Note: the PDK is modified. The flow below ran on IHP SG13G2 with a modified .lib file, in which the cells' delays, pin capacitances and power were randomly rescaled. The results are therefore not those of the original IHP SG13G2. The other PDK files (.lef, .gds, wire RC) are unchanged.

**config.mk**
```make
export PLATFORM = ihp-sg13g2
export DESIGN_NAME = clock_time_setter
export DESIGN_NICKNAME = d
export VERILOG_FILES = /design/src/rtl/clock_pkg.sv /design/src/rtl/bcd_wrap_step.sv /design/src/rtl/clock_time_setter.sv
export SDC_FILE = /design/constraint.sdc
export NUM_CORES = 1
export LEC_CHECK = 0
export ABC_AREA = 1
export BUFFER_PORTS_ARGS = -buffer_cell sg13g2_buf_2
export CAP_MARGIN = 5
export CORE_ASPECT_RATIO = 1.2
export CORE_MARGIN = 20
export CORE_UTILIZATION = 50
export DETAILED_ROUTE_END_ITERATION = 10
export LIB_FILES = /design/modified/sg13g2_stdcell_typ_1p20V_25C.lib
export PLACE_DENSITY = 0.77
export SLEW_MARGIN = 20
export SYNTH_ARGS = -nofsm -noshare
export SYNTH_HDL_FRONTEND = slang
export SYNTH_SLANG_ARGS = --single-unit
```
**constraint.sdc**
```tcl
create_clock -name CP -period 1.3 [get_ports CP]
set_clock_uncertainty 0.15 [all_clocks]
set_input_delay 0.065 -clock CP [delete_from_list [all_inputs] [get_ports CP]]
set_output_delay 0.065 -clock CP [all_outputs]
set_load 0.05 [all_outputs]
```
**src/rtl/clock_pkg.sv**
```systemverilog
// Shared types and constants for the clock time-setting logic.
package clock_pkg;

  typedef enum logic [1:0] {
    ST_IDLE = 2'd0,
    ST_EDIT = 2'd1,
    ST_LOAD = 2'd2
  } state_e;

  localparam logic [2:0] FLD_SEC  = 3'b001;
  localparam logic [2:0] FLD_MIN  = 3'b010;
  localparam logic [2:0] FLD_HOUR = 3'b100;

  localparam logic [7:0] BCD_MAX_SEC  = 8'h59;
  localparam logic [7:0] BCD_MAX_MIN  = 8'h59;
  localparam logic [7:0] BCD_MAX_HOUR = 8'h23;

endpackage

```
**src/rtl/bcd_wrap_step.sv**
```systemverilog
// One-step BCD increment/decrement of a two-digit field, wrapping between 00 and max_i.
module bcd_wrap_step (
  input  logic [7:0] val_i,
  input  logic [7:0] max_i,
  input  logic       inc_i,
  input  logic       dec_i,
  output logic [7:0] nxt_o
);

  always_comb begin
    nxt_o = val_i;
    if (inc_i && !dec_i) begin
      if (val_i == max_i)            nxt_o = 8'h00;
      else if (val_i[3:0] == 4'd9)   nxt_o = {val_i[7:4] + 4'd1, 4'd0};
      else                           nxt_o = {val_i[7:4], val_i[3:0] + 4'd1};
    end else if (dec_i && !inc_i) begin
      if (val_i == 8'h00)            nxt_o = max_i;
      else if (val_i[3:0] == 4'd0)   nxt_o = {val_i[7:4] - 4'd1, 4'd9};
      else                           nxt_o = {val_i[7:4], val_i[3:0] - 4'd1};
    end
  end

endmodule

```
**src/rtl/clock_time_setter.sv**
```systemverilog
// Edit-mode controller: shadows the live time, edits it field by field, and
// loads it back into the time counter through a req/ack handshake with timeout.
module clock_time_setter
  import clock_pkg::*;
#(
  parameter int ACK_TIMEOUT = 16
) (
  input  logic       CP,
  input  logic       _CR,
  input  logic       adjust,
  input  logic       left,
  input  logic       right,
  input  logic       up,
  input  logic       down,
  input  logic       apply,
  input  logic [7:0] cur_sec,
  input  logic [7:0] cur_min,
  input  logic [7:0] cur_hour,
  input  logic       load_ack,
  output logic       editing,
  output logic [2:0] field_sel,
  output logic [7:0] edit_sec,
  output logic [7:0] edit_min,
  output logic [7:0] edit_hour,
  output logic       load_req,
  output logic       load_err,
  output state_e     dbg_state
);

  localparam int CW = (ACK_TIMEOUT > 1) ? $clog2(ACK_TIMEOUT) : 1;

  state_e          state_q, state_d;
  logic [CW-1:0]   cnt_q, cnt_d;
  logic            editing_q, editing_d;
  logic [2:0]      field_sel_q, field_sel_d;
  logic [7:0]      sec_q, sec_d, min_q, min_d, hour_q, hour_d;
  logic            load_req_q, load_req_d;
  logic            load_err_q, load_err_d;
  logic            step_en, inc, dec, timeout;
  logic [7:0]      sec_nxt, min_nxt, hour_nxt;

  // Buttons only act in EDIT when neither leaving nor applying this cycle.
  assign step_en = (state_q == ST_EDIT) && adjust && !apply;
  assign inc     = step_en && up && !down;
  assign dec     = step_en && down && !up;

  // Handshake: load_req rises the cycle after apply and stays high until
  // load_ack is sampled high or the timeout fires; load_ack is only observed
  // in LOAD, and an ack on the timeout cycle wins over the timeout.
  assign timeout = (state_q == ST_LOAD) && !load_ack && (cnt_q == CW'(ACK_TIMEOUT - 1));

  bcd_wrap_step u_sec (
    .val_i(sec_q), .max_i(BCD_MAX_SEC), .inc_i(inc && field_sel_q[0]),
    .dec_i(dec && field_sel_q[0]), .nxt_o(sec_nxt)
  );
  bcd_wrap_step u_min (
    .val_i(min_q), .max_i(BCD_MAX_MIN), .inc_i(inc && field_sel_q[1]),
    .dec_i(dec && field_sel_q[1]), .nxt_o(min_nxt)
  );
  bcd_wrap_step u_hour (
    .val_i(hour_q), .max_i(BCD_MAX_HOUR), .inc_i(inc && field_sel_q[2]),
    .dec_i(dec && field_sel_q[2]), .nxt_o(hour_nxt)
  );

  always_ff @(posedge CP or negedge _CR) begin
    if (!_CR) begin
      state_q     <= ST_IDLE;
      cnt_q       <= '0;
      editing_q   <= 1'b0;
      field_sel_q <= FLD_SEC;
      sec_q       <= 8'h00;
      min_q       <= 8'h00;
      hour_q      <= 8'h00;
      load_req_q  <= 1'b0;
      load_err_q  <= 1'b0;
    end else begin
      state_q     <= state_d;
      cnt_q       <= cnt_d;
      editing_q   <= editing_d;
      field_sel_q <= field_sel_d;
      sec_q       <= sec_d;
      min_q       <= min_d;
      hour_q      <= hour_d;
      load_req_q  <= load_req_d;
      load_err_q  <= load_err_d;
    end
  end

  always_comb begin
    state_d = state_q;
    case (state_q)
      ST_IDLE: if (adjust) state_d = ST_EDIT;
      ST_EDIT: begin
        if (!adjust)    state_d = ST_IDLE;
        else if (apply) state_d = ST_LOAD;
      end
      ST_LOAD: if (load_ack || timeout) state_d = adjust ? ST_EDIT : ST_IDLE;
      default: state_d = ST_IDLE;
    endcase
  end

  always_comb begin
    editing_d   = (state_d != ST_IDLE);
    load_req_d  = (state_d == ST_LOAD);
    load_err_d  = timeout;
    cnt_d       = (state_q == ST_LOAD && state_d == ST_LOAD) ? cnt_q + CW'(1) : '0;
    field_sel_d = field_sel_q;
    if (state_d == ST_IDLE || (state_d == ST_EDIT && state_q != ST_EDIT)) begin
      field_sel_d = FLD_SEC;
    end else if (step_en && right && !left) begin
      field_sel_d = {field_sel_q[1:0], field_sel_q[2]};
    end else if (step_en && left && !right) begin
      field_sel_d = {field_sel_q[0], field_sel_q[2:1]};
    end
    sec_d  = sec_q;
    min_d  = min_q;
    hour_d = hour_q;
    if (state_q == ST_IDLE) begin
      sec_d  = cur_sec;
      min_d  = cur_min;
      hour_d = cur_hour;
    end else if (step_en) begin
      sec_d  = sec_nxt;
      min_d  = min_nxt;
      hour_d = hour_nxt;
    end
  end

  assign editing   = editing_q;
  assign field_sel = field_sel_q;
  assign edit_sec  = sec_q;
  assign edit_min  = min_q;
  assign edit_hour = hour_q;
  assign load_req  = load_req_q;
  assign load_err  = load_err_q;
  assign dbg_state = state_q;

endmodule

```
**ihp-sg13g2_excerpts/config.mk**
```make
# Some lines of ihp-sg13g2/config.mk
# A value set with ?= is a default, which the design's own settings replace.
export DONT_USE_CELLS += \
sg13g2_lgcp_1 \
sg13g2_sighold \
sg13g2_slgcp_1 \
sg13g2_dfrbp_2
export CORE_MARGIN ?= 17.5
export PLACE_DENSITY ?= 0.65
export MIN_ROUTING_LAYER    ?= Metal2
export MAX_ROUTING_LAYER    ?= Metal5
```
**ihp-sg13g2_excerpts/tech.lef**
```lef
# Some lines of ihp-sg13g2/lef/sg13g2_tech.lef
LAYER Metal2
  TYPE ROUTING ;
  DIRECTION VERTICAL ;
  PITCH 0.48 ;
  WIDTH 0.20 ;
END Metal2
LAYER Metal3
  TYPE ROUTING ;
  DIRECTION HORIZONTAL ;
  PITCH 0.42 ;
  WIDTH 0.20 ;
END Metal3
LAYER Metal4
  TYPE ROUTING ;
  DIRECTION VERTICAL ;
  PITCH 0.48 ;
  WIDTH 0.20 ;
END Metal4
LAYER Metal5
  TYPE ROUTING ;
  DIRECTION HORIZONTAL ;
  PITCH 0.42 ;
  WIDTH 0.20 ;
END Metal5
# Some lines of ihp-sg13g2/lef/sg13g2_stdcell.lef
SITE CoreSite
  CLASS CORE ;
  SIZE 0.48 BY 3.78 ;
END CoreSite
```
**ihp-sg13g2_excerpts/setRC.tcl**
```tcl
# Some lines of ihp-sg13g2/setRC.tcl
# kohm/um and pF/um, for estimates until the routed wires are extracted.
set_layer_rc -layer Metal2 -resistance 2.53519E-03 -capacitance 1.69121E-04
set_layer_rc -layer Metal3 -resistance 1.54329E-03 -capacitance 1.82832E-04
set_layer_rc -layer Metal4 -resistance 6.31424E-04 -capacitance 1.66454E-04
set_layer_rc -layer Metal5 -resistance 6.84051E-04 -capacitance 8.57431E-05
set_wire_rc -signal -resistance 2.07259E-03 -capacitance 1.73072E-04
set_wire_rc -clock -resistance 2.48603E-03 -capacitance 1.44812E-04
```
**ihp-sg13g2_excerpts/modified/cells.lib**
```liberty
/* modified .lib (not the original values) */
/* Excerpt of the modified library that the flow read. It holds, for a selection of cell families,
   the type with the most instances after synthesis of the first run. Some cells of the worst setup
   path after synthesis of the first run are included. Delay tables are given for some arcs of that
   path, cut to the rows and columns near its slews and loads. Of an arc's conditions, only those
   that set its delay on the path are kept. Further tables are examples, with their first few index
   points only. Everything else is left out. */
/* /design/modified/sg13g2_stdcell_typ_1p20V_25C.lib (modified) */
library (sg13g2_stdcell_typ_1p20V_25C) {
  delay_model : table_lookup;
  capacitive_load_unit (1,pf);
  leakage_power_unit : "1pW";
  time_unit : "1ns";
  voltage_unit : "1V";
  input_threshold_pct_fall : 50;
  input_threshold_pct_rise : 50;
  nom_voltage : 1.2;
  output_threshold_pct_fall : 50;
  output_threshold_pct_rise : 50;
  slew_lower_threshold_pct_fall : 20;
  slew_lower_threshold_pct_rise : 20;
  slew_upper_threshold_pct_fall : 80;
  slew_upper_threshold_pct_rise : 80;
  power_lut_template (POWER_7x7ds1) {
    variable_1 : input_transition_time;
    variable_2 : total_output_net_capacitance;
  }
  lu_table_template (TIMING_DELAY_7x7ds1) {
    variable_1 : input_net_transition;
    variable_2 : total_output_net_capacitance;
  }
  power_lut_template (passive_POWER_7x1ds1) {
    variable_1 : input_transition_time;
  }
  cell (sg13g2_a21oi_1) {
    area : 9.072;
    cell_leakage_power : 120.201;
    pin (Y) {
      direction : "output";
      function : "!((A1*A2)+B1)";
      timing () {
        related_pin : "A1";
        timing_sense : negative_unate;
        timing_type : combinational;
        cell_rise (TIMING_DELAY_7x7ds1) {
          index_1 ("0.0966, 0.174, 0.3294");
          index_2 ("0.001, 0.0234, 0.039");
          values ( \
            "0.0544859, 0.158371, 0.226214", \
            "0.0650524, 0.178839, 0.247545", \
            "0.0781807, 0.214934, 0.288148" \
          );
        }
      }
    }
    pin (A1) {
      direction : "input";
      capacitance : 0.00337559;
    }
    pin (A2) {
      direction : "input";
      capacitance : 0.00341543;
    }
    pin (B1) {
      direction : "input";
      capacitance : 0.00322368;
    }
  }
  cell (sg13g2_and3_1) {
    area : 12.7008;
    cell_leakage_power : 155.462;
    pin (X) {
      direction : "output";
      function : "(A*B*C)";
      timing () {
        related_pin : "A";
        timing_sense : positive_unate;
        timing_type : combinational;
        cell_rise (TIMING_DELAY_7x7ds1) {
          index_1 ("0.0186, 0.0966, 0.174");
          index_2 ("0.001, 0.0234, 0.039");
          values ( \
            "0.0701223, 0.129096, 0.163387", \
            "0.094926, 0.154298, 0.188814", \
            "0.112982, 0.173552, 0.208085" \
          );
        }
      }
    }
    pin (A) {
      direction : "input";
      capacitance : 0.00278929;
    }
    pin (B) {
      direction : "input";
      capacitance : 0.00276585;
    }
    pin (C) {
      direction : "input";
      capacitance : 0.00277473;
    }
  }
  cell (sg13g2_buf_1) {
    area : 7.2576;
    cell_leakage_power : 88.2536;
    pin (X) {
      direction : "output";
      function : "A";
      timing () {
        related_pin : "A";
        timing_sense : positive_unate;
        timing_type : combinational;
        cell_rise (TIMING_DELAY_7x7ds1) {
          index_1 ("0.0186, 0.0966");
          index_2 ("0.001, 0.0234, 0.039");
          values ( \
            "0.0402577, 0.0934052, 0.128702", \
            "0.0672092, 0.120875, 0.156229" \
          );
        }
      }
    }
    pin (A) {
      direction : "input";
      capacitance : 0.00248973;
    }
  }
  cell (sg13g2_dfrbpq_1) {
    area : 48.9888;
    cell_leakage_power : 505.411;
    pin (Q) {
      direction : "output";
      function : "IQ";
      timing () {
        related_pin : "CLK";
        timing_sense : non_unate;
        timing_type : rising_edge;
        cell_rise (TIMING_DELAY_7x7ds1) {
          index_1 ("0.0186, 0.0966");
          index_2 ("0.039, 0.0648, 0.108");
          values ( \
            "0.264872, 0.336742, 0.456284", \
            "0.303134, 0.374646, 0.494267" \
          );
        }
      }
    }
    pin (CLK) {
      direction : "input";
      capacitance : 0.00274198;
      internal_power () {
        rise_power (passive_POWER_7x1ds1) {
          index_1 ("0.0186, 0.0966, 0.174");
          values ( \
            "0.0127038, 0.0122596, 0.0122899" \
          );
        }
      }
    }
    pin (D) {
      direction : "input";
      capacitance : 0.00140542;
    }
    pin (RESET_B) {
      direction : "input";
      capacitance : 0.00503579;
    }
    ff (IQ,IQN) {
      clear : "RESET_B'";
      clocked_on : "CLK";
      next_state : "D";
    }
  }
  cell (sg13g2_inv_1) {
    area : 5.4432;
    cell_leakage_power : 93.8748;
    pin (Y) {
      direction : "output";
      function : "!(A)";
    }
    pin (A) {
      direction : "input";
      capacitance : 0.0028101;
    }
  }
  cell (sg13g2_inv_2) {
    area : 7.2576;
    pin (Y) {
      direction : "output";
      function : "!(A)";
      timing () {
        related_pin : "A";
        timing_sense : negative_unate;
        timing_type : combinational;
        cell_rise (TIMING_DELAY_7x7ds1) {
          index_1 ("0.0186, 0.0966, 0.174");
          index_2 ("0.001, 0.0468, 0.078");
          values ( \
            "0.011802, 0.0556394, 0.0841823", \
            "0.0222179, 0.0836326, 0.11332", \
            "0.0272755, 0.105669, 0.138919" \
          );
        }
      }
    }
    pin (A) {
      direction : "input";
      capacitance : 0.00556138;
    }
  }
  cell (sg13g2_nand2_1) {
    area : 7.2576;
    cell_leakage_power : 108.869;
    pin (Y) {
      direction : "output";
      function : "!(A*B)";
    }
    pin (A) {
      direction : "input";
      capacitance : 0.00320338;
    }
    pin (B) {
      direction : "input";
      capacitance : 0.00330571;
    }
  }
  cell (sg13g2_nand3_1) {
    area : 9.072;
    pin (Y) {
      direction : "output";
      function : "!(A*B*C)";
      timing () {
        related_pin : "A";
        timing_sense : negative_unate;
        timing_type : combinational;
        cell_fall (TIMING_DELAY_7x7ds1) {
          index_1 ("0.174, 0.3294, 0.6408");
          index_2 ("0.001, 0.0234, 0.039");
          values ( \
            "0.0804952, 0.237189, 0.326908", \
            "0.101657, 0.292535, 0.391157", \
            "0.132397, 0.377588, 0.495626" \
          );
        }
      }
    }
    pin (A) {
      direction : "input";
      capacitance : 0.00319654;
    }
    pin (B) {
      direction : "input";
      capacitance : 0.00334053;
    }
    pin (C) {
      direction : "input";
      capacitance : 0.00330688;
    }
  }
  cell (sg13g2_nor2_1) {
    area : 7.2576;
    cell_leakage_power : 72.1434;
    pin (Y) {
      direction : "output";
      function : "!(A+B)";
      internal_power () {
        related_pin : "B";
        rise_power (POWER_7x7ds1) {
          index_1 ("0.0186, 0.0966, 0.174");
          index_2 ("0.001, 0.0234, 0.039");
          values ( \
            "0.00229732, 0.00272701, 0.00272959", \
            "0.00221153, 0.00246651, 0.00250304", \
            "0.00237001, 0.00244376, 0.00246334" \
          );
        }
      }
    }
    pin (A) {
      direction : "input";
      capacitance : 0.00282783;
    }
    pin (B) {
      direction : "input";
      capacitance : 0.00271473;
    }
  }
  cell (sg13g2_nor3_2) {
    area : 16.3296;
    pin (Y) {
      direction : "output";
      function : "!(A+B+C)";
      timing () {
        related_pin : "C";
        timing_sense : negative_unate;
        timing_type : combinational;
        cell_rise (TIMING_DELAY_7x7ds1) {
          index_1 ("0.0186, 0.0966");
          index_2 ("0.001, 0.0468");
          values ( \
            "0.043983, 0.24085", \
            "0.066051, 0.268697" \
          );
        }
      }
    }
    pin (A) {
      direction : "input";
      capacitance : 0.00535651;
    }
    pin (B) {
      direction : "input";
      capacitance : 0.00534917;
    }
    pin (C) {
      direction : "input";
      capacitance : 0.00518182;
    }
  }
  cell (sg13g2_o21ai_1) {
    area : 9.072;
    cell_leakage_power : 100.046;
    pin (Y) {
      direction : "output";
      function : "!((A1+A2)*B1)";
      timing () {
        related_pin : "B1";
        timing_sense : negative_unate;
        timing_type : combinational;
        when : "(!A1 * A2)";
        cell_rise (TIMING_DELAY_7x7ds1) {
          index_1 ("0.0186, 0.0966, 0.174");
          index_2 ("0.001, 0.0234");
          values ( \
            "0.0188721, 0.0747814", \
            "0.0359942, 0.106024", \
            "0.0450089, 0.132084" \
          );
        }
      }
      internal_power () {
        related_pin : "B1";
        rise_power (POWER_7x7ds1) {
          index_1 ("0.0186, 0.0966");
          index_2 ("0.001, 0.0234");
          values ( \
            "0.00200232, 0.00260952", \
            "0.00182099, 0.00233046" \
          );
        }
      }
    }
    pin (A1) {
      direction : "input";
      capacitance : 0.00300068;
    }
    pin (A2) {
      direction : "input";
      capacitance : 0.00297313;
    }
    pin (B1) {
      direction : "input";
      capacitance : 0.00285657;
    }
  }
  cell (sg13g2_xnor2_1) {
    area : 14.5152;
    cell_leakage_power : 247.354;
    pin (Y) {
      direction : "output";
      function : "!(A^B)";
      timing () {
        related_pin : "A";
        timing_sense : non_unate;
        timing_type : combinational;
        cell_rise (TIMING_DELAY_7x7ds1) {
          index_1 ("0.0186, 0.0966");
          index_2 ("0.001, 0.0234");
          values ( \
            "0.0663632, 0.227426", \
            "0.0999641, 0.266671" \
          );
        }
      }
    }
    pin (A) {
      direction : "input";
      capacitance : 0.00685858;
    }
    pin (B) {
      direction : "input";
      capacitance : 0.00620774;
    }
  }
}
```
(results with the modified .lib)
==> Use of the excerpt's cells after synthesis of the first run <==
{ "synth_cells_by_type": {"columns": ["lib_cell", "n", "total_area_um2"], "rows": [
  ["nor2_1", 62, 450.0],
  ["nand2_1", 56, 406.4],
  ["o21ai_1", 54, 489.9],
  ["inv_1", 53, 288.5],
  ["dfrbpq_1", 35, 1714.6],
  ["a21oi_1", 31, 281.2],
  ["xnor2_1", 12, 174.2],
  ["nand3_1", 11, 99.8],
  ["buf_1", 6, 43.5],
  ["and3_1", 2, 25.4],
  ["inv_2", 2, 14.5],
  ["nor3_2", 1, 16.3],
  ["types not in the excerpt (12)", 44, 451.5],
  ["all cells", 369, 4455.9]
]} }

==> Worst setup path after synthesis of the first run, arc by arc <==
No wires, ideal clock.
{ "synth_path_start": {"kind": "flip-flop to flip-flop", "launch_clock_arrival_ns": 0.0000} }
{ "synth_arcs": {"columns": ["lib_cell", "arc", "edge_in_out", "input_slew_ns", "fanout", "output_load_pF", "cell_delay_ns", "t_out_ns"], "rows": [
  ["dfrbpq_1", "CLK to Q", "rise to rise", 0.0000, 5, 0.0654, 0.3294, 0.3294],
  ["nand2_2", "A to Y", "rise to fall", 0.2715, 1, 0.0050, 0.0803, 0.4097],
  ["nor3_2", "C to Y", "fall to rise", 0.0617, 10, 0.0317, 0.1902, 0.5999],
  ["nand3_1", "A to Y", "rise to fall", 0.2258, 6, 0.0216, 0.2422, 0.8422],
  ["a21oi_1", "A1 to Y", "fall to rise", 0.2098, 3, 0.0122, 0.1279, 0.9700],
  ["a21oi_2", "A1 to Y", "rise to fall", 0.1019, 6, 0.0198, 0.0836, 1.0536],
  ["inv_2", "A to Y", "fall to rise", 0.0652, 3, 0.0098, 0.0284, 1.0820],
  ["nand2_1", "A to Y", "rise to fall", 0.0235, 1, 0.0028, 0.0368, 1.1188],
  ["o21ai_1", "B1 to Y", "fall to rise", 0.0576, 1, 0.0014, 0.0286, 1.1474]
]} }
{ "synth_path_end": {"arrival_time_ns": 1.1474, "required_ns": 1.0284, "slack_ns": -0.1190} }

(results with the modified .lib)
==> results of run 1 <==
[per-stage QoR]
step           total power, mW  worst slack (ns)   util  instances  instance area [um^2]
2_1_floorplan             3.85           -0.0166      -        369                  4470
3_3_place_gp              4.40            0.0753  0.617        455                  5210
3_5_place_dp              4.45            0.0365  0.617        455                  5210
4_1_cts                   5.09            0.0175  0.694        498                  5860
5_1_grt                   5.35           -0.0703  0.702        505                  5930
6_report                  5.09            0.0416  0.702        505                  5930
[cells in the mapped netlist (all sizes together)]
library cell  number  area [um^2]
nand4              4         43.5
nand3b             2         25.4
nand3             11         99.8
a21oi             33          310
and2               1         9.07
nor2              63          461
nand2             59          439
xnor2             12          174
buf                7         52.6
nor2b              1         12.7
nand2b             5         45.4
o21ai             54          490
and3               2         25.4
dfrbpq            35         1710
inv               55          303
nor4               1         10.9
a22oi              8         86.8
nor3              16          152
[power by group through the flow]
stage / combinational (mW) / sequential [mW] / clock (mW)
floorplan: 0.908 / 2.94 / 0
CTS: 2.04 / 2.46 / 0.588
global placement: 1.94 / 2.46 / 0
detailed placement: 1.98 / 2.47 / 0
finish: 2.05 / 2.46 / 0.574
global route: 2.23 / 2.49 / 0.627
[registers in the layout, summed over array words and instances, names as in the netlist]
name       count
edit_hour      8
edit_min       8
edit_sec       8
cnt_q          4
field_sel      3
dbg_state      1
editing        1
load_err       1
load_req       1
[worst max-delay path: stages, from the launching register on]
cell      delay [ns]
dfrbpq_2        0.21
nand2_2         0.05
nor3_2          0.10
buf_2           0.10
nand3_1         0.15
nand2_2         0.08
inv_1           0.04
o21ai_1         0.05
buf_1           0.09
nand3_1         0.06
o21ai_1         0.06
[final timing paths]
path	start	endpoint	slack [ns]	cells past startpoint
worst max-delay path	dbg_state[0]	edit_hour[6]	0.04	10
worst min-delay path	left	field_sel[2]	0.02	5
worst max register to register	dbg_state[0]	edit_hour[6]	0.04	10
worst min register to register	cnt_q[0]	cnt_q[0]	0.12	1
max in group asynchronous	_CR	load_err	0.46	4
min in group asynchronous	_CR	edit_sec[5]	0.21	2
[routing by layer]
layer,vias up,part of all wire
Metal1,1501,-
Metal4,0,0.045
Metal3,82,0.42
Metal5,-,0
Metal2,1264,0.54
[timing repair]
action | in CTS | in global routing
gates resized for setup | 0 | 4
setup endpoints to repair | 0 | 19
hold buffers | 29 | 0
setup buffers | 0 | 7
hold endpoints to repair | 34 | 0
[area by class of cell]
| class | instances | area, um^2 | share of cell area |
|---|---|---|---|
| clock buffer | 14 | 176 | 0.0297 |
| inverter | 55 | 307 | 0.0517 |
| multi-input combinational | 272 | 2400 | 0.405 |
| sequential | 35 | 1720 | 0.290 |
| timing repair buffer | 129 | 1330 | 0.224 |
[logic make-up (layout without fill, tap and decap cells)]
family | after synthesis | after routing
AO/OA/AOI/OAI | 95 | 95
XOR/XNOR | 12 | 12
buffers and inverters | 62 | 198
flip-flops | 35 | 35
AND/OR/NAND/NOR | 165 | 165
==> impl_metrics.py, run 1 <==
metrics = {
    "yosys": {
        "syn-num-nets": 402,
        "ys_warn_count": 1,
        "ys_ff_latch": 35,
        "syn_area_mm2": 0.00446,
        "synth_compound_area_frac": 0.199,
        "synth_area_per_cell_um2": 12.1,
        "synth_xor_area_frac": 0.0391,
        "yosys-mux-area-fraction": 0,
        "synth_comb_area_leader": "simple AND/OR/NAND/NOR gates",
        "synthDistinctLibCells": 24,
        "seq_area_frac_synth": 0.385,
        "synth-simple-area-share": 0.297,
        "syn_inst": 369,
    },
    "cells_and_area": {
        "antenna_cells": 0,
        "mostFrequentLayoutCells": "buf_2 (73), nor2_1 (61), o21ai_1 (54)",
        "fillers": 449,
        "drive_gt1_frac": 0.200,
        "final_common_cell": "buf_2",
        "syn_to_final_growth_pct": 33.1,
        "nets": 535,
    },
    "detailed_routing": {
        "vias": 2847,
        "wl_metal4_um": 475,
        "routedWlPerCell_um": 20.7,
        "drt-metal2-wl_mm": 5.62,
        "first_iter_violations": 255,
        "drc": 0,
        "detail_route.wirelength_mm": 10.4,
        "postRouteAntennaNets": 0,
        "wl_metal3_mm": 4.35,
        "vias_per_cell": 5.64,
        "dr.pass1.iters": 4,
    },
    "clocking": {
        "htreeDepth": 3,
        "numCtsBuffers": 9,
        "cts_tree": "done",
        "clk_latency_ns": 0.18,
        "cts.clk_slew.worst_paths_ns": 0.03,
        "clock-root-buffer": "buf_4",
        "cts_sinks": 35,
        "clockBufferDepth": 2,
    },
    "power": {
        "p_int_mw": 3.13,
        "seqPwrFrac": 0.483,
        "combPwrFrac": 0.404,
        "swShare": 0.385,
        "clkPwrFrac": 0.113,
        "power.density_mw_per_mm2": 858,
        "worst_ir_drop_vdd_v": 0.00598,
        "p_leak_nw": 211,
        "netSwitchingPower_mw": 1.96,
    },
    "timing": {
        "setup_viol": 0,
        "whs_ns": 0.0153,
        "min_period_ns": 1.26,
        "tightest_slew_ns": 0.259,
        "rsz0062_at_grt": "yes",
        "drv_fanout": 0,
        "hold_viol": 0,
        "fin_crit_sh": 0.968,
        "slew_headroom": 0.897,
        "fmax_mhz": 795,
        "fin_setup_tns_ns": 0,
        "slew_viol_final": 0,
    },
    "flow_run": {
        "maxCapViolCount": 0,
    },
    "global_routing": {
        "grt_pass1_vias": 2650,
        "gr-max-usage-layer": "Metal2",
        "grt_util_metal3": 0.110,
        "grt_antenna_before_repair": 0,
        "grt_first_pass_wirelength_mm": 16.0,
        "grt_max_degree": 9,
        "overflow": 0,
        "track_usage": 0.0788,
        "grtUsagemetal2": 0.221,
        "grt_use_metal4": 0.000807,
    },
    "critical_path": {
        "crit_type": "flop to flop",
        "crit_required_ns": 1.21,
        "cp-start-kind": "flop",
        "crit_fanout": 6,
        "critPathCaptureType": "flop",
        "cp.arrival_ns": 1.17,
    },
    "floorplan": {
        "rows": 26,
        "start_util": 0.528,
        "n_tap_cell": 0,
        "die-area_mm2": 0.0181,
        "core-area_mm2": 0.00844,
        "dieHeight_um": 143,
        "die-width_um": 126,
        "io_pins": 65,
    },
    "placement": {
        "io_buffers": 64,
        "dp_hpwl_mm": 8.03,
        "gp_congestion": 0.507,
    },
    "status": {
        "status": "complete, no violations",
    },
    "hold_path": {
        "hold_path_class": "primary input to flop",
    },
}
(Power assumes the default switching activity.)
==> run 2, diff against run 1 <==
--- a/config.mk
+++ b/config.mk
@@ -10,10 +10,11 @@
 export CAP_MARGIN = 5
 export CORE_ASPECT_RATIO = 1.2
 export CORE_MARGIN = 20
-export CORE_UTILIZATION = 50
+export CORE_UTILIZATION = 35
+export CTS_CLUSTER_DIAMETER = 50
 export DETAILED_ROUTE_END_ITERATION = 10
 export LIB_FILES = /design/modified/sg13g2_stdcell_typ_1p20V_25C.lib
-export PLACE_DENSITY = 0.77
+export PLACE_DENSITY = 0.58
 export SLEW_MARGIN = 20
 export SYNTH_ARGS = -nofsm -noshare
 export SYNTH_HDL_FRONTEND = slang
(results with the modified .lib)
==> impl_metrics.py, run 2 (synthesis results as in run 1) <==
metrics = {
    "status": {
        "status": "complete, no violations",
    },
    "detailed_routing": {
        "dr.pass1.iters": 4,
        "vias_per_cell": 5.37,
        "drc": 0,
        "vias": 2747,
        "routedWlPerCell_um": 20.3,
        "detail_route.wirelength_mm": 10.4,
        "postRouteAntennaNets": 0,
        "first_iter_violations": 110,
    },
    "timing": {
        "setup_viol": 0,
        "min_period_ns": 1.26,
        "tightest_slew_ns": 0.241,
        "drv_fanout": 0,
        "rsz0062_at_grt": "yes",
        "fin_ws_ns": 0.0428,
        "fmax_mhz": 795,
        "fin_crit_sh": 0.967,
        "slew_viol_final": 0,
        "slew_headroom": 0.904,
        "hold_viol": 0,
    },
    "clocking": {
        "clk_latency_ns": 0.19,
        "clock-root-buffer": "buf_4",
        "cts.clk_slew.worst_paths_ns": 0.04,
        "clockBufferDepth": 2,
        "cts_tree": "done",
        "cts_sinks": 35,
        "htreeDepth": 3,
        "numCtsBuffers": 9,
    },
    "global_routing": {
        "grt_pass1_vias": 2792,
        "grt_first_pass_wirelength_mm": 16.6,
        "overflow": 0,
        "grt_antenna_before_repair": 0,
        "grt_max_degree": 9,
        "track_usage": 0.0636,
    },
    "cells_and_area": {
        "finish.utilization": 0.499,
        "syn_to_final_growth_pct": 34.8,
        "regArea_mm2": 0.00172,
        "mostFrequentLayoutCells": "buf_2 (72), nor2_1 (60), nand2_1 (55)",
        "final_cells": 512,
        "final_cell_area_mm2": 0.00601,
        "fillers": 756,
        "nets": 540,
        "antenna_cells": 0,
        "final_common_cell": "buf_2",
        "drive_gt1_frac": 0.201,
        "multi_input_area_mm2": 0.00240,
    },
    "placement": {
        "place_worst_setup_slack_ns": 0.0289,
        "place_area_mm2": 0.00523,
        "io_buffers": 64,
        "placed_cells_incl_taps": 458,
        "dp_hpwl_mm": 8.31,
        "gp_congestion": 0.527,
    },
    "critical_path": {
        "cpMaxStageDelayCell": "dfrbpq_2",
        "cp.arrival_ns": 1.18,
        "crit_fanout": 6,
        "timing.critical_path.buf_inv": 3,
        "cp_top_family": "simple AND/OR/NAND/NOR gates",
        "cp-start-kind": "flop",
        "critPathMaxStageDelay_ns": 0.21,
        "crit_required_ns": 1.22,
        "crit_type": "flop to flop",
        "critPathCaptureType": "flop",
        "cp_cell_sequence": "nand2_2 -> nor3_2 -> buf_4 -> nand3_1 -> nand2_1 -> inv_1 -> o21ai_1 -> buf_1 -> nand3_1 -> o21ai_1",
    },
    "floorplan": {
        "core-area_mm2": 0.0120,
        "start_util": 0.370,
        "dieHeight_um": 164,
        "die-area_mm2": 0.0234,
        "die-width_um": 143,
        "io_pins": 65,
        "rows": 31,
        "n_tap_cell": 0,
    },
    "power": {
        "p_leak_nw": 477,
        "power.density_mw_per_mm2": 855,
        "worst_ir_drop_vdd_v": 0.00957,
        "power.total_mw": 5.14,
    },
    "flow_run": {
        "maxCapViolCount": 0,
    },
    "hold_path": {
        "hold_path_class": "primary input to flop",
    },
}
==> run 2: where the power goes <==
group / total (mW) / internal [mW] / switching (mW)
Sequential: 2.44 / 2.18 / 0.257
Clock: 0.620 / 0.324 / 0.296
Combinational: 2.08 / 0.660 / 1.42
==> run 2: path summary, 6_finish.rpt <==
kind                            slack (ns)    startpoint            to  cells after the start
worst max-delay path                  0.04  dbg_state[0]  edit_hour[4]                     10
worst min-delay path                  0.01          left  field_sel[1]                      5
worst max register to register        0.04  dbg_state[0]  edit_hour[4]                     10
worst min register to register        0.12      cnt_q[3]      load_err                      2
max in group asynchronous             0.43           _CR      cnt_q[0]                      4
min in group asynchronous             0.22           _CR   edit_sec[7]                      2
==> run 2: repair_timing <==
item,in CTS,in global routing
setup buffers,1,9
hold buffers,29,0
setup endpoints to repair,1,20
pin swaps,1,4
endpoints found under the hold margin,36,0
gates resized for setup,0,8
==> run 2: final cells by class <==
class	count	area share
multi-input combinational	272	0.400
clock buffer	16	0.0317
sequential	35	0.286
inverter	55	0.0510
timing repair buffer	134	0.231
==> run 2: through the flow <==
step                      hold slack (ns)  setup TNS (ns)
after floorplan                    0.0120          -0.111
after global placement             0.0810               0
after detailed placement           0.0830               0
after CTS                         0.00227               0
after global routing               0.0206          -0.206
final                              0.0112               0
==> run 2: routing by layer <==
metal	track usage	vias to the layer above	wire (um)
Metal3	0.105	24	4720
Metal5	0	-	7
Metal4	0	2	110
Metal2	0.154	1206	5580
Metal1	-	1515	-
==> run 2: worst min-delay path, stage by stage <==
cell	delay, ns
buf_2	0.05
xnor2_1	0.08
nor2_1	0.07
o21ai_1	0.04
o21ai_1	0.03
